--- config.mk ---
export PLATFORM = asap7
export DESIGN_NAME = capture_page_ctrl
export DESIGN_NICKNAME = d
export VERILOG_FILES = /design/src/rtl/capture_page_ctrl.sv
export SDC_FILE = /design/constraint.sdc
export NUM_CORES = 1
export LEC_CHECK = 0
export ABC_AREA = 1
export BUFFER_PORTS_ARGS = -buffer_cell BUFx3_ASAP7_75t_R
export CAP_MARGIN = 10
export CORE_ASPECT_RATIO = 1.1
export CORE_MARGIN = 1.2
export CORE_UTILIZATION = 52
export CORNER = WC
export CTS_BUF_LIST = BUFx16f_ASAP7_75t_R
export DETAILED_ROUTE_END_ITERATION = 10
export PLACE_DENSITY = 0.78
export SLEW_MARGIN = 20
export SYNTH_ARGS = -nofsm -noshare
export SYNTH_HDL_FRONTEND = slang
export SYNTH_SLANG_ARGS = --single-unit
--- constraint.sdc ---
# times in ps, capacitances in fF
create_clock -name clk -period 650 [get_ports clk]
set_input_delay 32.5 -clock clk [delete_from_list [all_inputs] [get_ports clk]]
set_output_delay 32.5 -clock clk [all_outputs]
set_load 1 [all_outputs]
--- src/rtl/capture_page_ctrl.sv ---
// Paged capture buffer controller: fills a ring of RAM pages from the capture
// engine and hands closed pages to the host in write order over a shared RAM port.
module capture_page_ctrl #(
  parameter int SAMPLE_PACKET_WIDTH = 32,
  parameter int PAGE_ADDR_WIDTH     = 8,
  parameter int PAGE_SEL_WIDTH      = 2
) (
  input  logic                                    clk,
  input  logic                                    reset,
  input  logic [SAMPLE_PACKET_WIDTH-1:0]          packet_in,
  input  logic                                    packet_we,
  input  logic                                    capture_start,
  input  logic                                    capture_idle,
  output logic                                    page_full,
  output logic                                    overflow,
  output logic [PAGE_SEL_WIDTH+PAGE_ADDR_WIDTH-1:0] mem_addr,
  output logic [SAMPLE_PACKET_WIDTH-1:0]          mem_wdata,
  output logic                                    mem_we,
  input  logic [SAMPLE_PACKET_WIDTH-1:0]          mem_rdata,
  output logic                                    rd_page_valid,
  output logic [PAGE_SEL_WIDTH-1:0]               rd_page_num,
  output logic [PAGE_ADDR_WIDTH:0]                rd_page_words,
  input  logic                                    rd_req,
  input  logic [PAGE_ADDR_WIDTH-1:0]              rd_addr,
  output logic                                    rd_ack,
  output logic [SAMPLE_PACKET_WIDTH-1:0]          rd_data,
  output logic                                    rd_data_valid,
  input  logic                                    rd_page_release
);

  localparam int PAGES = 1 << PAGE_SEL_WIDTH;
  localparam int CW    = PAGE_ADDR_WIDTH + 1;

  typedef enum logic [1:0] {FREE, FILLING, READY} pageState_t;

  pageState_t                pageState     [PAGES];
  pageState_t                pageStateNext [PAGES];
  logic [CW-1:0]             pageCount     [PAGES];
  logic [CW-1:0]             pageCountNext [PAGES];
  logic [PAGE_SEL_WIDTH-1:0] wrPage, wrPageNext, rdPtr, rdPtrNext;
  logic [PAGE_ADDR_WIDTH-1:0] wrOffset, wrOffsetNext;
  logic [CW-1:0]             effCount;
  logic                      idlePrev, readPending, rdDataValid;
  logic                      accept, drop, rdAccept, idleRise, relPage, fullNext, pageDone;

  // State register
  always_ff @(posedge clk or posedge reset) begin
    if (reset) begin
      pageState   <= '{default: FREE};
      pageCount   <= '{default: '0};
      wrPage      <= '0;
      wrOffset    <= '0;
      rdPtr       <= '0;
      idlePrev    <= 1'b0;
      page_full   <= 1'b0;
      overflow    <= 1'b0;
      mem_we      <= 1'b0;
      mem_addr    <= '0;
      mem_wdata   <= '0;
      readPending <= 1'b0;
      rdDataValid <= 1'b0;
    end else begin
      pageState   <= pageStateNext;
      pageCount   <= pageCountNext;
      wrPage      <= wrPageNext;
      wrOffset    <= wrOffsetNext;
      rdPtr       <= rdPtrNext;
      idlePrev    <= capture_idle;
      page_full   <= fullNext;
      overflow    <= (overflow & ~capture_start) | drop;
      mem_we      <= accept;
      readPending <= rdAccept;
      rdDataValid <= readPending;
      if (accept) begin
        mem_addr  <= {wrPage, wrOffset};
        mem_wdata <= packet_in;
      end else if (rdAccept) begin
        mem_addr  <= {rdPtr, rd_addr};
      end
    end
  end

  // Next-state logic
  always_comb begin
    accept        = packet_we && !page_full;
    drop          = packet_we && page_full;
    rdAccept      = rd_req && rd_page_valid && !accept;
    idleRise      = capture_idle && !idlePrev;
    relPage       = rd_page_release && rd_page_valid;
    effCount      = {1'b0, wrOffset} + CW'(accept);
    pageDone      = accept && (wrOffset == '1);
    pageStateNext = pageState;
    pageCountNext = pageCount;
    wrPageNext    = wrPage;
    wrOffsetNext  = wrOffset;
    rdPtrNext     = rdPtr;
    if (accept) begin
      pageStateNext[wrPage] = FILLING;
      wrOffsetNext          = wrOffset + 1'b1;
    end
    // A packet landing in the same cycle as the idle edge is counted in the closed page.
    if (pageDone || (idleRise && effCount != '0)) begin
      pageStateNext[wrPage] = READY;
      pageCountNext[wrPage] = effCount;
      wrPageNext            = wrPage + 1'b1;
      wrOffsetNext          = '0;
    end
    if (relPage) begin
      pageStateNext[rdPtr] = FREE;
      rdPtrNext            = rdPtr + 1'b1;
    end
    fullNext = (pageStateNext[wrPageNext] == READY);
  end

  // Output logic
  always_comb begin
    rd_page_valid = (pageState[rdPtr] == READY);
    rd_page_num   = rdPtr;
    rd_page_words = rd_page_valid ? pageCount[rdPtr] : '0;
    rd_ack        = rdAccept;
    rd_data_valid = rdDataValid;
    rd_data       = rdDataValid ? mem_rdata : '0;
  end

endmodule
--- asap7_excerpts/config.mk ---
# Excerpt of asap7/config.mk
# A value set with ?= is a default, which the design's own settings replace.
export DONT_USE_CELLS          = *x1p*_ASAP7* *xp*_ASAP7*
export DONT_USE_CELLS          += SDF* ICG*
export PLACE_DENSITY ?= 0.60
export MIN_ROUTING_LAYER       ?= M2
export MIN_CLK_ROUTING_LAYER   ?= M4
export MAX_ROUTING_LAYER       ?= M7
--- asap7_excerpts/tech.lef ---
# Excerpt of asap7/lef/asap7_tech_1x_201209.lef
LAYER M2
  TYPE ROUTING ;
  DIRECTION HORIZONTAL ;
  WIDTH 0.018 ;
  PITCH 0.045 0.036 ;
END M2
LAYER M3
  TYPE ROUTING ;
  DIRECTION VERTICAL ;
  PITCH 0.036 ;
  WIDTH 0.018 ;
END M3
LAYER M4
  TYPE ROUTING ;
  DIRECTION HORIZONTAL ;
  PITCH 0.048 ;
  WIDTH 0.024 ;
END M4
LAYER M5
  TYPE ROUTING ;
  DIRECTION VERTICAL ;
  PITCH 0.048 ;
  WIDTH 0.024 ;
END M5
LAYER M6
  TYPE ROUTING ;
  DIRECTION HORIZONTAL ;
  PITCH 0.064 ;
  WIDTH 0.032 ;
END M6
LAYER M7
  TYPE ROUTING ;
  DIRECTION VERTICAL ;
  PITCH 0.064 ;
  WIDTH 0.032 ;
  TYPE ROUTING ;
  DIRECTION VERTICAL ;
END M7
# Excerpt of asap7/lef/asap7sc7p5t_28_R_1x_220121a.lef
SITE asap7sc7p5t
  CLASS CORE ;
  SIZE 0.054 BY 0.270 ;
END asap7sc7p5t
--- asap7_excerpts/setRC.tcl ---
# Excerpt of asap7/setRC.tcl
# Resistance in kohm and capacitance in fF, per um of wire. Final timing uses extracted values instead.
set_layer_rc -layer M2 -resistance 4.62311E-02 -capacitance 1.84542E-01
set_layer_rc -layer M3 -resistance 3.63251E-02 -capacitance 1.53955E-01
set_layer_rc -layer M4 -resistance 2.03083E-02 -capacitance 1.89434E-01
set_layer_rc -layer M5 -resistance 1.93005E-02 -capacitance 1.71593E-01
set_layer_rc -layer M6 -resistance 1.18619E-02 -capacitance 1.76146E-01
set_layer_rc -layer M7 -resistance 1.25311E-02 -capacitance 1.47030E-01
set_wire_rc -signal -resistance 3.23151E-02 -capacitance 1.73323E-01
set_wire_rc -clock -resistance 5.13971E-02 -capacitance 1.44549E-01
--- asap7_excerpts/cells.lib ---
/* Parts of the Liberty data used for synthesis and timing (excerpt, values as in the source).
   Cells: for some kinds of gate, the type with the most instances after synthesis of run 1. Some
   cells of the worst setup path after layout of run 1 are included. Delay tables are given for some
   arcs of that path, cut to the rows and columns near its slews and loads. All files have the units
   and conditions of the first. Everything else is left out. */
/* asap7/lib/NLDM/asap7sc7p5t_AO_RVT_SS_nldm_211120.lib.gz */
library (asap7sc7p5t_AO_RVT_SS_nldm_211120) {
  delay_model : table_lookup;
  capacitive_load_unit (1,ff);
  leakage_power_unit : "1pW";
  time_unit : "1ps";
  voltage_unit : "1V";
  nom_temperature : 100;
  nom_voltage : 0.63;
  operating_conditions (PVT_0P63V_100C) {
    process : 1;
    temperature : 100;
    voltage : 0.63;
  }
  lu_table_template (delay_template_7x7_x1) {
    variable_1 : input_net_transition;
    variable_2 : total_output_net_capacitance;
  }
  cell (AO21x1_ASAP7_75t_R) {
    area : 0.08748;
    leakage_power () {
      value : 1595.57;
    }
    pin (Y) {
      direction : output;
      function : "(A1 * A2) + (B)";
      max_capacitance : 46.08;
    }
    pin (A1) {
      direction : input;
      capacitance : 0.514506;
    }
    pin (A2) {
      direction : input;
      capacitance : 0.528252;
    }
    pin (B) {
      direction : input;
      capacitance : 0.529141;
    }
  }
  cell (AOI21x1_ASAP7_75t_R) {
    area : 0.11664;
    pin (Y) {
      direction : output;
      function : "(!A1 * !B) + (!A2 * !B)";
      max_capacitance : 23.04;
      timing () {
        related_pin : "A2";
        timing_sense : negative_unate;
        timing_type : combinational;
        cell_fall (delay_template_7x7_x1) {
          index_1 ("20, 40, 80");
          index_2 ("5.76, 11.52, 23.04");
          values ( \
            "37.0325, 62.1217, 112.219", \
            "42.3561, 67.3066, 117.723", \
            "52.5828, 78.2096, 128.611" \
          );
        }
      }
    }
    pin (A1) {
      direction : input;
      capacitance : 1.02945;
    }
    pin (A2) {
      direction : input;
      capacitance : 0.885352;
    }
    pin (B) {
      direction : input;
      capacitance : 1.06635;
    }
  }
}
/* asap7/lib/NLDM/asap7sc7p5t_INVBUF_RVT_SS_nldm_220122.lib.gz */
library (asap7sc7p5t_INVBUF_RVT_SS_nldm_211120) {
  lu_table_template (delay_template_7x7_x1) {
    variable_1 : input_net_transition;
    variable_2 : total_output_net_capacitance;
  }
  cell (BUFx2_ASAP7_75t_R) {
    area : 0.0729;
    pin (Y) {
      direction : output;
      function : "A";
      max_capacitance : 92.16;
      timing () {
        related_pin : "A";
        timing_sense : positive_unate;
        timing_type : combinational;
        cell_rise (delay_template_7x7_x1) {
          index_1 ("40, 80, 160");
          index_2 ("1.44, 2.88, 5.76");
          values ( \
            "36.702, 41.9959, 51.6744", \
            "46.8935, 52.3365, 62.1418", \
            "60.9308, 66.7068, 76.5867" \
          );
        }
      }
    }
    pin (A) {
      direction : input;
      capacitance : 0.5065;
    }
  }
  cell (INVx1_ASAP7_75t_R) {
    area : 0.04374;
    leakage_power () {
      value : 707.158;
    }
    pin (Y) {
      direction : output;
      function : "!A";
      max_capacitance : 46.08;
    }
    pin (A) {
      direction : input;
      capacitance : 0.578766;
    }
  }
}
/* asap7/lib/NLDM/asap7sc7p5t_SEQ_RVT_SS_nldm_220123.lib */
library (asap7sc7p5t_SEQ_RVT_SS_nldm_220123) {
  cell (DFFASRHQNx1_ASAP7_75t_R) {
    area : 0.37908;
    leakage_power () {
      value : 4004.39;
    }
    pin (QN) {
      direction : output;
      function : "IQN";
      max_capacitance : 46.08;
    }
    pin (CLK) {
      direction : input;
      capacitance : 0.433982;
    }
    pin (D) {
      direction : input;
      capacitance : 0.527811;
    }
    pin (RESETN) {
      direction : input;
      capacitance : 0.704025;
    }
    pin (SETN) {
      direction : input;
      capacitance : 1.02641;
    }
    ff (IQN,IQNN) {
      clear : "!SETN";
      clocked_on : "CLK";
      next_state : "!D";
      preset : "!RESETN";
    }
  }
}
/* asap7/lib/NLDM/asap7sc7p5t_SIMPLE_RVT_SS_nldm_211120.lib.gz */
library (asap7sc7p5t_SIMPLE_RVT_SS_nldm_211120) {
  lu_table_template (delay_template_7x7_x1) {
    variable_1 : input_net_transition;
    variable_2 : total_output_net_capacitance;
  }
  cell (AND2x2_ASAP7_75t_R) {
    area : 0.08748;
    pin (Y) {
      direction : output;
      function : "(A * B)";
      max_capacitance : 92.16;
      timing () {
        related_pin : "B";
        timing_sense : positive_unate;
        timing_type : combinational;
        cell_rise (delay_template_7x7_x1) {
          index_1 ("20, 40, 80");
          index_2 ("1.44, 2.88");
          values ( \
            "32.8624, 38.5289", \
            "39.1545, 44.7979", \
            "48.3686, 54.1786" \
          );
        }
      }
    }
    pin (A) {
      direction : input;
      capacitance : 0.447496;
    }
    pin (B) {
      direction : input;
      capacitance : 0.490388;
    }
  }
  cell (NAND2x2_ASAP7_75t_R) {
    area : 0.1458;
    pin (Y) {
      direction : output;
      function : "(!A) + (!B)";
      max_capacitance : 92.16;
      timing () {
        related_pin : "A";
        timing_sense : negative_unate;
        timing_type : combinational;
        cell_rise (delay_template_7x7_x1) {
          index_1 ("40, 80");
          index_2 ("1.44, 2.88, 5.76, 11.52");
          values ( \
            "26.9107, 32.4294, 42.0363, 60.6491", \
            "36.1558, 43.7543, 56.1302, 75.4847" \
          );
        }
      }
    }
    pin (A) {
      direction : input;
      capacitance : 1.79122;
    }
    pin (B) {
      direction : input;
      capacitance : 1.91095;
    }
  }
  cell (NOR2x2_ASAP7_75t_R) {
    area : 0.1458;
    pin (Y) {
      direction : output;
      function : "(!A * !B)";
      max_capacitance : 92.16;
      timing () {
        related_pin : "A";
        timing_sense : negative_unate;
        timing_type : combinational;
        cell_fall (delay_template_7x7_x1) {
          index_1 ("40, 80");
          index_2 ("2.88, 5.76, 11.52");
          values ( \
            "28.217, 35.8655, 49.7861", \
            "38.6908, 49.063, 65.4783" \
          );
        }
      }
    }
    pin (A) {
      direction : input;
      capacitance : 1.81013;
    }
    pin (B) {
      direction : input;
      capacitance : 1.92722;
    }
  }
}
Yosys cells after proc, flatten, opt, wreduce, memory -nomap -nowiden
Cells that the tools add are included.
Widths: inputs -> output; s select.
{"block": "classes", "n_addsub": 4, "n_lt_le_gt_ge": 5, "n_eq_ne": 3, "mux": 26, "n_bitwise": 14, "n_reduce_logical": 17}
{"op": "$mux 8", "count": 5}
{"op": "$bwmux 36", "count": 1}
{"op": "$mux 9", "count": 4}
{"op": "$mux 32", "count": 1}
{"op": "$mux 10", "count": 2}
{"op": "$bmux 9 s2", "count": 1}
{"op": "$demux 9 s2", "count": 1}
{"op": "$mux 2", "count": 7}
{"op": "$logic_and 1x1->1", "count": 10}
{"op": "$add 8x1->9", "count": 1}
{"op": "$ge 3x3->1 const B", "count": 3}
{"op": "$not 2->3", "count": 3}
{"op": "$reduce_bool 9->1", "count": 1}
{"op": "$add 8x1->8 const B", "count": 1}
{"op": "$and 4x4->4", "count": 2}
{"op": "$and 8x8->8", "count": 1}
{"op": "$bmux 2 s2", "count": 2}
{"op": "$demux 2 s2", "count": 2}
{"op": "$eq 8x8->1 const B", "count": 1}
{"op": "$not 4->4", "count": 2}
{"op": "$not 8->8", "count": 1}
{"op": "$or 4x4->4", "count": 2}
{"op": "$lt 3x1->1 const B", "count": 2}
{"op": "$add 2x1->2 const B", "count": 2}
{"op": "7 further kinds", "count": 11}
{"block": "totals", "regBits": 104, "in_bits": 79, "output_inout_bits": 91, "word_cells": 88}

Depth between registers and ports, before layout
Gate-level depths: netlist of run 1.
{"block": "logic_depth", "depth_word": 16, "depth_mapped": 15, "ltp_nobuf": 14}

Worst setup path before layout of run 1
Ideal clock, no wire load.
{"block": "synth_timing", "path_type": "register -> register", "from": "reg wrOffset[0]", "to": "reg pageCount[19] in the netlist's numbering", "t_arrival_ps": 585.2, "path_slack_ps": 30.1, "path_stages_with_launch": 14, "path_buffers": 2, "synth_period_minus_slack_ps": 619.9, "cell_sequence": "DFFASRHQNx1 -> NOR2x2 -> NAND2x2 -> NOR2x2 -> AND2x4 -> BUFx12f -> INVx3 -> AND3x1 -> AOI21x1 -> OAI21x1 -> INVx3 -> BUFx6f -> NOR2x1 -> AO21x1"}
{"block": "synth_via", "elab_chain_len": 4, "elab_cells_between_ends": 7, "cone_classes": "add/sub: 1; eq/ne: 1; mux: 1; reduce/logical: 4"}
{"element": "start: declaration", "line_no": "41", "rtl": "logic [PAGE_ADDR_WIDTH-1:0] wrOffset, wrOffsetNext;"}
{"element": "start signal: assignment", "line_no": "66", "rtl": "wrOffset <= wrOffsetNext;"}
{"element": "$add 8x1->9", "line_no": "90", "rtl": "effCount = {1'b0, wrOffset} + CW'(accept);"}
{"element": "$reduce_bool 9->1", "line_no": "102", "rtl": "if (pageDone || (idleRise && effCount != '0)) begin"}
{"element": "$logic_and 1x1->1", "line_no": "102"}
{"element": "$logic_or 1x1->1", "line_no": "102"}
{"element": "end signal: assignment", "line_no": "64", "rtl": "pageCount <= pageCountNext;"}
{"element": "end: declaration", "line_no": "38", "rtl": "logic [CW-1:0] pageCount [PAGES];"}
Several ways; a longest one is shown, not always the timed one.
A chain may end at the register's enable or synchronous reset.

Worst setup path after layout of run 1
{"block": "layout_timing", "from": "reg wrOffset[1]", "to": "reg pageCount[24] in the netlist's numbering"}
Same word-level chain as after synthesis.

Use of the excerpt's cells after synthesis of run 1
{"cell": "INVx1", "count": 115, "area_um2": 5.030}
{"cell": "DFFASRHQNx1", "count": 104, "area_um2": 39.424}
{"cell": "AO21x1", "count": 88, "area_um2": 7.698}
{"cell": "AND2x2", "count": 54, "area_um2": 4.724}
{"cell": "BUFx2", "count": 24, "area_um2": 1.750}
{"cell": "AOI21x1", "count": 20, "area_um2": 2.333}
{"cell": "NOR2x2", "count": 4, "area_um2": 0.583}
{"cell": "NAND2x2", "count": 3, "area_um2": 0.437}
{"cell": "other types (21)", "count": 201, "area_um2": 21.447}
{"cell": "total", "count": 613, "area_um2": 83.427}

Worst setup path after layout of run 1, arc by arc
Extracted parasitics: loads include the wires, and delays are computed at the effective capacitance, not at the whole load.
{"block": "layout_launch", "path_type": "register -> register", "launch_clk_at_ps": 66.9}
{"cell": "DFFASRHQNx1", "pins": "CLK->QN", "edges": "rise->rise", "wire_delay_in_ps": 0.0, "input_transition_ps": 17.1, "output_load_fF": 3.69, "cell_delay_ps": 107.7, "out_arrival_ps": 174.7}
{"cell": "NOR2x2", "pins": "A->Y", "edges": "rise->fall", "wire_delay_in_ps": 0.2, "input_transition_ps": 74.7, "output_load_fF": 10.76, "cell_delay_ps": 60.9, "out_arrival_ps": 235.7}
{"cell": "NAND2x2", "pins": "A->Y", "edges": "fall->rise", "wire_delay_in_ps": 0.7, "input_transition_ps": 73.9, "output_load_fF": 4.03, "cell_delay_ps": 46.7, "out_arrival_ps": 283.1}
{"cell": "NOR2x2", "pins": "B->Y", "edges": "rise->fall", "wire_delay_in_ps": 0.2, "input_transition_ps": 52.8, "output_load_fF": 2.91, "cell_delay_ps": 29.0, "out_arrival_ps": 312.4}
{"cell": "AND2x4", "pins": "A->Y", "edges": "fall->fall", "wire_delay_in_ps": 0.2, "input_transition_ps": 40.2, "output_load_fF": 11.00, "cell_delay_ps": 52.5, "out_arrival_ps": 365.1}
{"cell": "INVx3", "pins": "A->Y", "edges": "fall->rise", "wire_delay_in_ps": 0.5, "input_transition_ps": 36.8, "output_load_fF": 6.62, "cell_delay_ps": 30.5, "out_arrival_ps": 396.1}
{"cell": "AND3x1", "pins": "C->Y", "edges": "rise->rise", "wire_delay_in_ps": 0.6, "input_transition_ps": 40.1, "output_load_fF": 1.04, "cell_delay_ps": 43.8, "out_arrival_ps": 440.5}
{"cell": "AOI21x1", "pins": "A2->Y", "edges": "rise->fall", "wire_delay_in_ps": 0.1, "input_transition_ps": 24.8, "output_load_fF": 7.59, "cell_delay_ps": 46.0, "out_arrival_ps": 486.6}
{"cell": "OAI21x1", "pins": "A2->Y", "edges": "fall->rise", "wire_delay_in_ps": 0.6, "input_transition_ps": 81.2, "output_load_fF": 5.61, "cell_delay_ps": 65.0, "out_arrival_ps": 552.2}
{"cell": "BUFx2", "pins": "A->Y", "edges": "rise->rise", "wire_delay_in_ps": 1.2, "input_transition_ps": 99.2, "output_load_fF": 3.89, "cell_delay_ps": 59.1, "out_arrival_ps": 612.4}
{"cell": "AND2x2", "pins": "B->Y", "edges": "rise->rise", "wire_delay_in_ps": 0.2, "input_transition_ps": 36.4, "output_load_fF": 0.71, "cell_delay_ps": 35.2, "out_arrival_ps": 647.8}
{"cell": "AO21x1", "pins": "B->Y", "edges": "rise->rise", "wire_delay_in_ps": 0.1, "input_transition_ps": 13.8, "output_load_fF": 0.62, "cell_delay_ps": 22.1, "out_arrival_ps": 670.0}
{"block": "layout_capture", "t_arrival_ps": 670.0, "required_ps": 682.9, "path_slack_ps": 12.8}

==> results.json, run 1 <==
{
  "numCtsBuffers": 9,
  "syn_inst": 613,
  "viasPerCell": 6.62,
  "clk_path_buf_depth": 2,
  "vias": 6561,
  "dp_hpwl_um": 1560,
  "critPathRequiredTime_ps": 683,
  "p_int_w": 0.000449,
  "grt_pass1_wl_um": 3110,
  "setup_viol": 0,
  "ff2ff_setup_slack_ps": 13,
  "critPathArrivalTime_ps": 670,
  "cp-start-kind": "register",
  "gp_congestion": 0.636,
  "synth_cell_types": 29,
  "grt_max_degree": 62,
  "clock-root-buffer": "BUFx16f",
  "die_area_um2": 227,
  "hp-class": "input port to register",
  "clock_latency_ps": 67,
  "min_period_ps": 637,
  "clkTransAtPathRegs_ps": 17,
  "die_w_um": 14.5,
  "grtUsageTotal_pct": 10.7,
  "worstMarginPinSlew_ps": 205,
  "placed_cells": 970,
  "core_area_um2": 155,
  "fin_worst_skew_ps": 5.36,
  "area_delta_synth_final_pct": 29.6,
  "netlist_area_um2": 83.4,
  "ys_ff_latch": 104,
  "seq_power_share_pct": 32.2,
  "drt-wirelength-per-cell_um": 1.99,
  "yosys_warnings": 1,
  "holdWs_ps": 5.17,
  "path_cells": "NOR2x2, NAND2x2, NOR2x2, AND2x4, INVx3, AND3x1, AOI21x1, OAI21x1, BUFx2, AND2x2, AO21x1",
  "htreeDepth": 3,
  "yosysTopAreaCellShare_pct": 47.3,
  "peakVddDrop_v": 0.00221,
  "synth_seq_area_share_pct": 47.3,
  "p_sw_w": 0.000271,
  "antenna_cells": 0,
  "cp_common_cell": "NOR2x2",
  "swShare_pct": 37.6,
  "cap_violations": 0,
  "pwr-share-comb_pct": 49.7,
  "nets": 969,
  "clock-sinks": 104,
  "rows": 48,
  "boundaryPins": 170,
  "final.setup.worst_slack_ps": 12.8,
  "drt_first_iter_violations": 213,
  "initial_core_util_pct": 53.7,
  "clock_power_share_pct": 18.1,
  "postRouteAntennaNets": 0,
  "gr-total-overflow": 0,
  "slew-limit-headroom_pct": 36.0,
  "grt_pass1_vias": 5888,
  "critPathSlowestCell": "DFFASRHQNx1",
  "wl_um": 1980,
  "avgSynthCellArea_um2": 0.136,
  "crit_family": "simple AND/OR/NAND/NOR gates",
  "p_leak_nw": 1220,
  "die_y_um": 15.7,
  "synth_top_cell_by_area": "DFFASRHQNx1",
  "drive_above_1_share_pct": 33.6,
  "fin_cells": 991,
  "post-route-period-util_pct": 98.0,
  "outcome": "completed",
  "finalPower_w": 0.000721,
  "first_pass_iters": 4,
  "endpoint_kind": "register",
  "netlist_top_cells_area": "DFFASRHQNx1 47%, AO21x1 9.2%, INVx1 6.0%",
  "crit_fanout": 10,
  "cp_num_buf_inv": 2,
  "finalHoldViolCount": 0,
  "worstSetupPathType": "register to register",
  "max_stage_delay_ps": 108,
  "pre_cts_slack_ps": 24.8,
  "clock.fmax_ghz": 1.57,
  "tritoncts": "done",
  "power_density_nw_per_um2": 6670,
  "io_buffers": 169,
  "drc": 0,
  "drv_slew": 0
}
[layout by cell type (no fill, tap or decap), drive strengths merged]
cell and count:
BUF 203, OAI22 5, NOR2 54, TIEHI 104, AO22 22, AO221 2, OA21 12, AND3 42
OA211 5, XOR2 4, NAND2 18, OAI21 16, NOR3 3, AO21 90, DFFASRHQN 104, AOI21 20
AND2 56, INV 125, NAND3 6, OR3 2, AOI22 2
[state kept, by name, indices dropped and copies added (netlist names), 2 cells and up]
name         cells
rd_page_num      2
mem_addr        10
wrPage           2
pageCount       36
mem_wdata       32
pageState        8
wrOffset         8
[metal layers]
layer / vias to the layer above / wire [um] / GRT usage [%]
M1: 2407 / - / -
M2: 3488 / 708 / 25.5
M3: 548 / 956 / 21.0
M4: 118 / 221 / 2.10
M5: 0 / 89 / 3.73
M6: 0 / 0 / 0
M7: - / 0 / 0
[worst paths after layout]
kind,from,to,depth (start not counted)
worst min register to register,readPending,rd_data_valid,1
max in group asynchronous,reset,wrOffset[1],3
worst max-delay path,wrOffset[1],pageCount[24],11
worst min-delay path,rd_addr[4],mem_addr[4],2
worst max register to register,wrOffset[1],pageCount[24],11
min in group asynchronous,reset,mem_wdata[1],2
[per-stage QoR]
stage | setup TNS (ps) | area, um2 | util [%]
after detailed placement | 0 | 104 | 67.1
final | 0 | 108 | 69.6
after CTS | 0 | 108 | 69.4
after floorplan | 0 | 87.9 | -
after global routing | -0.485 | 108 | 69.6
after global placement | 0 | 104 | 66.9
[power by group through the flow]
stage / logic (W) / clock network [W] / registers, W
finish: 0.000358 / 0.000130 / 0.000232
floorplan: 0.000258 / 0 / 0.000231
global placement: 0.000351 / 0 / 0.000234
global route: 0.000377 / 0.000136 / 0.000235
CTS: 0.000357 / 0.000131 / 0.000232
detailed placement: 0.000355 / 0 / 0.000235
[cells in the mapped netlist]
| cell type | n |
|---|---|
| DFFASRHQNx1 | 104 |
| NAND2x1 | 15 |
| AND2x2 | 54 |
| AND2x4 | 2 |
| AO21x1 | 88 |
| BUFx2 | 24 |
| BUFx6f | 4 |
| OAI21x1 | 16 |
| NAND3x1 | 6 |
| AOI22x1 | 2 |
| AO221x1 | 2 |
| XOR2x2 | 4 |
| TIEHIx1 | 1 |
| OR3x1 | 2 |
| OA21x2 | 12 |
| AOI21x1 | 20 |
| AO22x1 | 22 |
| INVx3 | 3 |
| INVx1 | 115 |
| NOR2x1 | 50 |
| AND3x1 | 42 |
| BUFx12f | 2 |
| BUFx3 | 1 |
| NOR3x1 | 3 |
| OA211x2 | 5 |
| NOR2x2 | 4 |
| NAND2x2 | 3 |
| OAI22x1 | 5 |
| AO21x2 | 2 |
[worst register-to-register path, stage delays in order, from the launching register on]
cell,delay (ps)
DFFASRHQNx1,108
NOR2x2,61
NAND2x2,47
NOR2x2,29
AND2x4,53
INVx3,31
AND3x1,44
AOI21x1,46
OAI21x1,66
BUFx2,60
AND2x2,35
AO21x1,22
[final cells by class]
type	instances	area [um2]
inverters	118	5.29
repair buffers	194	16.8
fillers	816	47.3
well taps	96	2.80
clock inverters	7	0.423
flip-flops and latches	104	39.4
tie cells	104	4.55
multi-input cells	359	35.9
clock buffers	9	2.89
[kinds of logic (layout without fill, tap and decap cells)]
logic type	count (synthesis)	count (layout)	synth area share, %
xor+xnor	4	4	0.769
other cells	1	104	0.0524
simple gates	181	181	20.4
flops	104	104	47.3
compound gates	174	174	21.7
buf+inv	149	328	9.82
[timing repair]
action,in CTS,in global routing
gates resized for setup,0,3
endpoints found under the hold margin,2,0
setup endpoints to repair,0,11
hold buffers,3,0
setup buffers,0,2
No activity file was read; power rests on OpenSTA's default activity.
==> inputs of run 2 (changes only) <==
- CORE_ASPECT_RATIO: 1.1 -> 1.5
==> run 2 against run 1 <==
Net effect: largest cell class unchanged; highest routed layer unchanged; total power rose by 2.0%; wire length down 2.1%; setup slack better by 9.0 ps; die area rose by 0.53%; critical path type unchanged; fmax up 1.4%; flip-flop and latch count did not move; global-route usage fell by 0.41 points; critical path depth up 2; first-iteration DRC count decreased by 46%; sequential share of layout area fell by 0.39 points; largest power group unchanged; cell count increased by 1.7%.
==> results.json, run 2 (synthesis results as in run 1) <==
{
  "slew-limit-headroom_pct": 36.5,
  "grt_max_degree": 55,
  "rows": 56,
  "grtUsageTotal_pct": 10.3,
  "drive_above_1_share_pct": 33.9,
  "crit_fanout": 9,
  "path_cells": "NOR2x2, NAND2x2, NOR2x1, XOR2x2, BUFx2, NAND3x1, OAI21x1, NAND2x1, INVx1, NOR2x1, NAND2x1, NAND2x1, AND3x1",
  "die_y_um": 17.9,
  "clock.fmax_ghz": 1.59,
  "numCtsBuffers": 9,
  "antenna_cells": 0,
  "critPathArrivalTime_ps": 667,
  "gp_congestion": 0.590,
  "first_pass_iters": 4,
  "vias": 6412,
  "dp_hpwl_um": 1540,
  "largest_register_ffs": 36,
  "cp_common_cell": "NAND2x1",
  "drv_slew": 0,
  "max_stage_delay_ps": 110,
  "final_cell_mix": "171 x BUFx3, 114 x INVx1, 104 x DFFASRHQNx1, 104 x TIEHIx1, 88 x AO21x1",
  "setup_viol": 0,
  "clock-root-buffer": "BUFx16f",
  "viasPerCell": 6.36,
  "worstMarginPinSlew_ps": 203,
  "die_area_um2": 228,
  "finalPower_w": 0.000735,
  "min_period_ps": 628,
  "fin_worst_skew_ps": 6.77,
  "fin_cells": 1008,
  "worstSetupPathType": "register to register",
  "placed_cells": 986,
  "finalHoldViolCount": 0,
  "cp-start-kind": "register",
  "clock_latency_ps": 70,
  "postRouteAntennaNets": 0,
  "critPathRequiredTime_ps": 689,
  "grt_pass1_vias": 6014,
  "power_density_nw_per_um2": 6730,
  "clk_path_buf_depth": 2,
  "p_leak_nw": 1230,
  "grt_pass1_wl_um": 3070,
  "outcome": "completed",
  "gr-total-overflow": 0,
  "core_area_um2": 155,
  "post-route-period-util_pct": 96.6,
  "critPathSlowestCell": "DFFASRHQNx1",
  "cap_violations": 0,
  "clock-sinks": 104,
  "initial_core_util_pct": 53.8,
  "mostFrequentLayoutCell": "BUFx3",
  "boundaryPins": 170,
  "peakVddDrop_v": 0.00297,
  "clkTransAtPathRegs_ps": 20,
  "tritoncts": "done",
  "wl_um": 1930,
  "reg_top3": "pageCount: 36 flops, mem_wdata: 32 flops, mem_addr: 10 flops",
  "endpoint_kind": "register",
  "nets": 970,
  "io_buffers": 169,
  "hp-class": "input port to register",
  "rsz0062_at_grt": "false",
  "area_delta_synth_final_pct": 31.0,
  "drt_first_iter_violations": 116,
  "regMostFlops": "pageCount",
  "htreeDepth": 3,
  "drt-wirelength-per-cell_um": 1.92,
  "tns_ps": 0,
  "die_w_um": 12.7,
  "drc": 0
}
run 2: what timing repair did:
action	4_1_cts	5_1_grt
resized for setup	0	3
hold endpoints to repair	1	1
hold buffers	2	1
setup buffers	0	3
setup endpoints to repair	0	18
run 2: per-layer routing:
layer / track usage (%) / up-vias / wire [um]
M4: 3.01 / 74 / 202
M7: 0 / - / 0
M1: - / 2409 / -
M6: 0 / 0 / 0
M5: 3.04 / 0 / 79
M3: 21.5 / 444 / 986
M2: 22.5 / 3485 / 666
run 2: cell type report:
| class | instances | area (um2) |
|---|---|---|
| Fill cell | 775 | 45.9 |
| Sequential cell | 104 | 39.4 |
| Multi-Input combinational cell | 359 | 35.9 |
| Timing Repair Buffer | 195 | 16.8 |
| Inverter | 118 | 5.29 |
| Tie cell | 104 | 4.55 |
| Tap cell | 112 | 3.27 |
| Clock buffer | 9 | 2.89 |
| Clock inverter | 7 | 1.15 |
run 2: power by group:
part | leakage [nW] | switching [W] | internal (W)
Combinational | 925 | 0.000192 | 0.000166
Clock | 77.0 | 0.0000623 | 0.0000804
Sequential | 223 | 0.0000269 | 0.000206
Total | 1230 | 0.000282 | 0.000452
run 2: path summary, 6_finish.rpt:
kind / cells after the start / slack, ps / startpoint / end
max reg2reg: 13 / 22 / wrOffset[1] / wrOffset[5]
max in group asynchronous: 3 / 453 / reset / pageCount[26]
min in group asynchronous: 2 / 3 / reset / mem_wdata[4]
max: 13 / 22 / wrOffset[1] / wrOffset[5]
min: 3 / 1 / capture_start / overflow
min reg2reg: 1 / 66 / readPending / rd_data_valid
run 2: worst max-delay path: cells and delay by family (launching register included):
kind / cells / cell delay (ps)
flops: 1 / 110
buf+inv: 2 / 84
simple gates: 9 / 327
xor+xnor: 1 / 50
compound gates: 1 / 23
run 2: per-stage QoR:
stage	setup slack [ps]	area [um2]	hold WS [ps]	util, %
after floorplan	30.1	87.9	13.6	-
after global placement	33.1	105	38.4	67.4
after detailed placement	20.5	105	38.7	67.4
after CTS	19.1	109	1.77	70.1
after global routing	2.26	109	2.72	70.4
final	21.8	109	1.13	70.4
==> inputs of run 3 (changes only) <==
- BUFFER_PORTS_ARGS: -buffer_cell BUFx3_ASAP7_75t_R -> -buffer_cell BUFx4_ASAP7_75t_R
==> run 3 against run 2 <==
Net effect: critical path depth down 1; sequential share of layout area down 0.69 points; cell count unchanged; core utilization up 1.4 points; worst hold slack better by 4.3 ps; combinational power up 4%; wire length up 2.6%; critical path type unchanged.
==> results.json, run 3 (synthesis results as in run 1) <==
{
  "outcome": "completed",
  "clock.fmax_ghz": 1.59,
  "drc": 0,
  "grtUsageTotal_pct": 10.5,
  "holdPathStages": 2,
  "largest_register_ffs": 36,
  "grt_pass1_wl_um": 3110,
  "finalHoldViolCount": 0,
  "postRouteAntennaNets": 0,
  "cap_violations": 0,
  "boundaryPins": 170,
  "crit_fanout": 11,
  "worstMarginPinSlew_ps": 231,
  "slew-limit-headroom_pct": 27.7,
  "initial_core_util_pct": 53.8,
  "fillers": 831,
  "drt_first_iter_violations": 145,
  "hold_path.startpoint": "capture_idle",
  "rr_worst_depth": 12,
  "clock_latency_ps": 69,
  "rows": 56,
  "ff2ff_setup_slack_ps": 21,
  "critPathRequiredTime_ps": 684,
  "die_area_um2": 228,
  "multi_input_area_um2": 35.9,
  "whs_endpoint": "idlePrev",
  "die_w_um": 12.7,
  "power_density_nw_per_um2": 6650,
  "tritoncts": "done",
  "hp-class": "input port to register",
  "gr-total-overflow": 0,
  "clkTransAtPathRegs_ps": 17,
  "clock-sinks": 104,
  "path_cells": "NAND2x2, XOR2x2, INVx1, AOI21x1, OAI21x1, NOR2x1, AOI21x1, BUFx3, OAI21x1, BUFx2, AND2x2, AO21x1",
  "die_y_um": 17.9,
  "nets": 970,
  "fin_worst_skew_ps": 7.30,
  "area_delta_synth_final_pct": 33.5,
  "first_pass_iters": 3,
  "drv_slew": 0,
  "post-route-period-util_pct": 96.8,
  "reg_top3": "pageCount: 36 flops, mem_wdata: 32 flops, mem_addr: 10 flops",
  "max_stage_delay_ps": 112,
  "drt-wirelength-per-cell_um": 1.97,
  "antenna_cells": 0,
  "r2r-start": "page_full",
  "cp-start-kind": "register",
  "drive_above_1_share_pct": 33.9,
  "mostFrequentLayoutCell": "BUFx4",
  "final_cell_mix": "169 x BUFx4, 113 x INVx1, 104 x DFFASRHQNx1, 104 x TIEHIx1, 88 x AO21x1",
  "htreeDepth": 3,
  "clk_path_buf_depth": 2,
  "critPathSlowestCell": "DFFASRHQNx1",
  "clock-root-buffer": "BUFx16f",
  "min_period_ps": 629,
  "grt_max_degree": 68,
  "core_area_um2": 155,
  "r2r_end": "pageCount[20]",
  "critPathArrivalTime_ps": 663,
  "grt_pass1_vias": 6049,
  "endpoint_kind": "register",
  "wl_um": 1980,
  "rsz0062_at_grt": "false",
  "vias": 6474,
  "dpl-instance-area_um2": 107,
  "peakVddDrop_v": 0.00300,
  "dp_hpwl_um": 1580,
  "regArea_um2": 39.4,
  "p_leak_nw": 1290,
  "viasPerCell": 6.42,
  "design_area_um2": 111,
  "worstSetupPathType": "register to register",
  "tns_ps": 0,
  "io_buffers": 169,
  "gp_congestion": 0.578,
  "setup_viol": 0,
  "regMostFlops": "pageCount",
  "numCtsBuffers": 9
}
run 3: layer usage:
metal | GRT usage, % | wire [um] | up-vias
M1 | - | - | 2409
M2 | 22.3 | 673 | 3501
M3 | 22.7 | 1020 | 487
M4 | 2.88 | 210 | 77
M5 | 3.00 | 82 | 0
M6 | 0 | 0 | 0
M7 | 0 | 0 | -
run 3: metrics by stage:
stage	std cells	power (W)	hold WS [ps]	util, %	setup slack, ps
after floorplan	716	0.000489	13.6	-	30.1
after global placement	982	0.000594	52.1	68.9	31.3
after detailed placement	982	0.000599	52.1	68.9	17.4
after CTS	999	0.000736	3.44	71.3	7.91
after global routing	1008	0.000768	3.23	71.8	1.11
final	1008	0.000741	5.43	71.8	20.5
run 3: critical path, delay by kind of cell, from the launching register on:
family                    cells  cell delay, ps
DFF                           1             112
buffers and inverters         3             127
AOI/OAI and AO/OA             5             147
xor gates and xnor gates      1              76
and+or+nand+nor               3             131
run 3: what timing repair did:
item	CTS	global route
setup buffers	0	9
resized for setup	0	3
hold endpoints to repair	1	0
hold buffers	1	0
setup endpoints to repair	0	28
run 3: worst max path at each step:
stage          cells after the start             to         from
5_1_grt                           12  pageCount[24]    page_full
2_1_floorplan                     13  pageCount[19]  wrOffset[0]
3_5_place_dp                      11  pageCount[34]  wrOffset[1]
3_3_place_gp                      11  pageCount[28]  wrOffset[1]
6_report                          12  pageCount[20]    page_full
4_1_cts                           11  pageCount[35]  wrOffset[1]
run 3: where the power goes:
| part | total [W] | internal, W | switching (W) |
|---|---|---|---|
| Sequential | 0.000233 | 0.000206 | 0.0000270 |
| Clock | 0.000136 | 0.0000782 | 0.0000577 |
| Combinational | 0.000372 | 0.000180 | 0.000191 |
| Total | 0.000741 | 0.000464 | 0.000275 |
run 3: layout make-up:
cell class                 count  share of cell area (%)
tap                          112                    2.93
multi-input combinational    359                    32.2
timing repair buffer         195                    17.3
sequential                   104                    35.4
clock buffer                   9                    2.59
clock inverter                 7                   0.694
tie                          104                    4.08
inverter                     118                    4.76
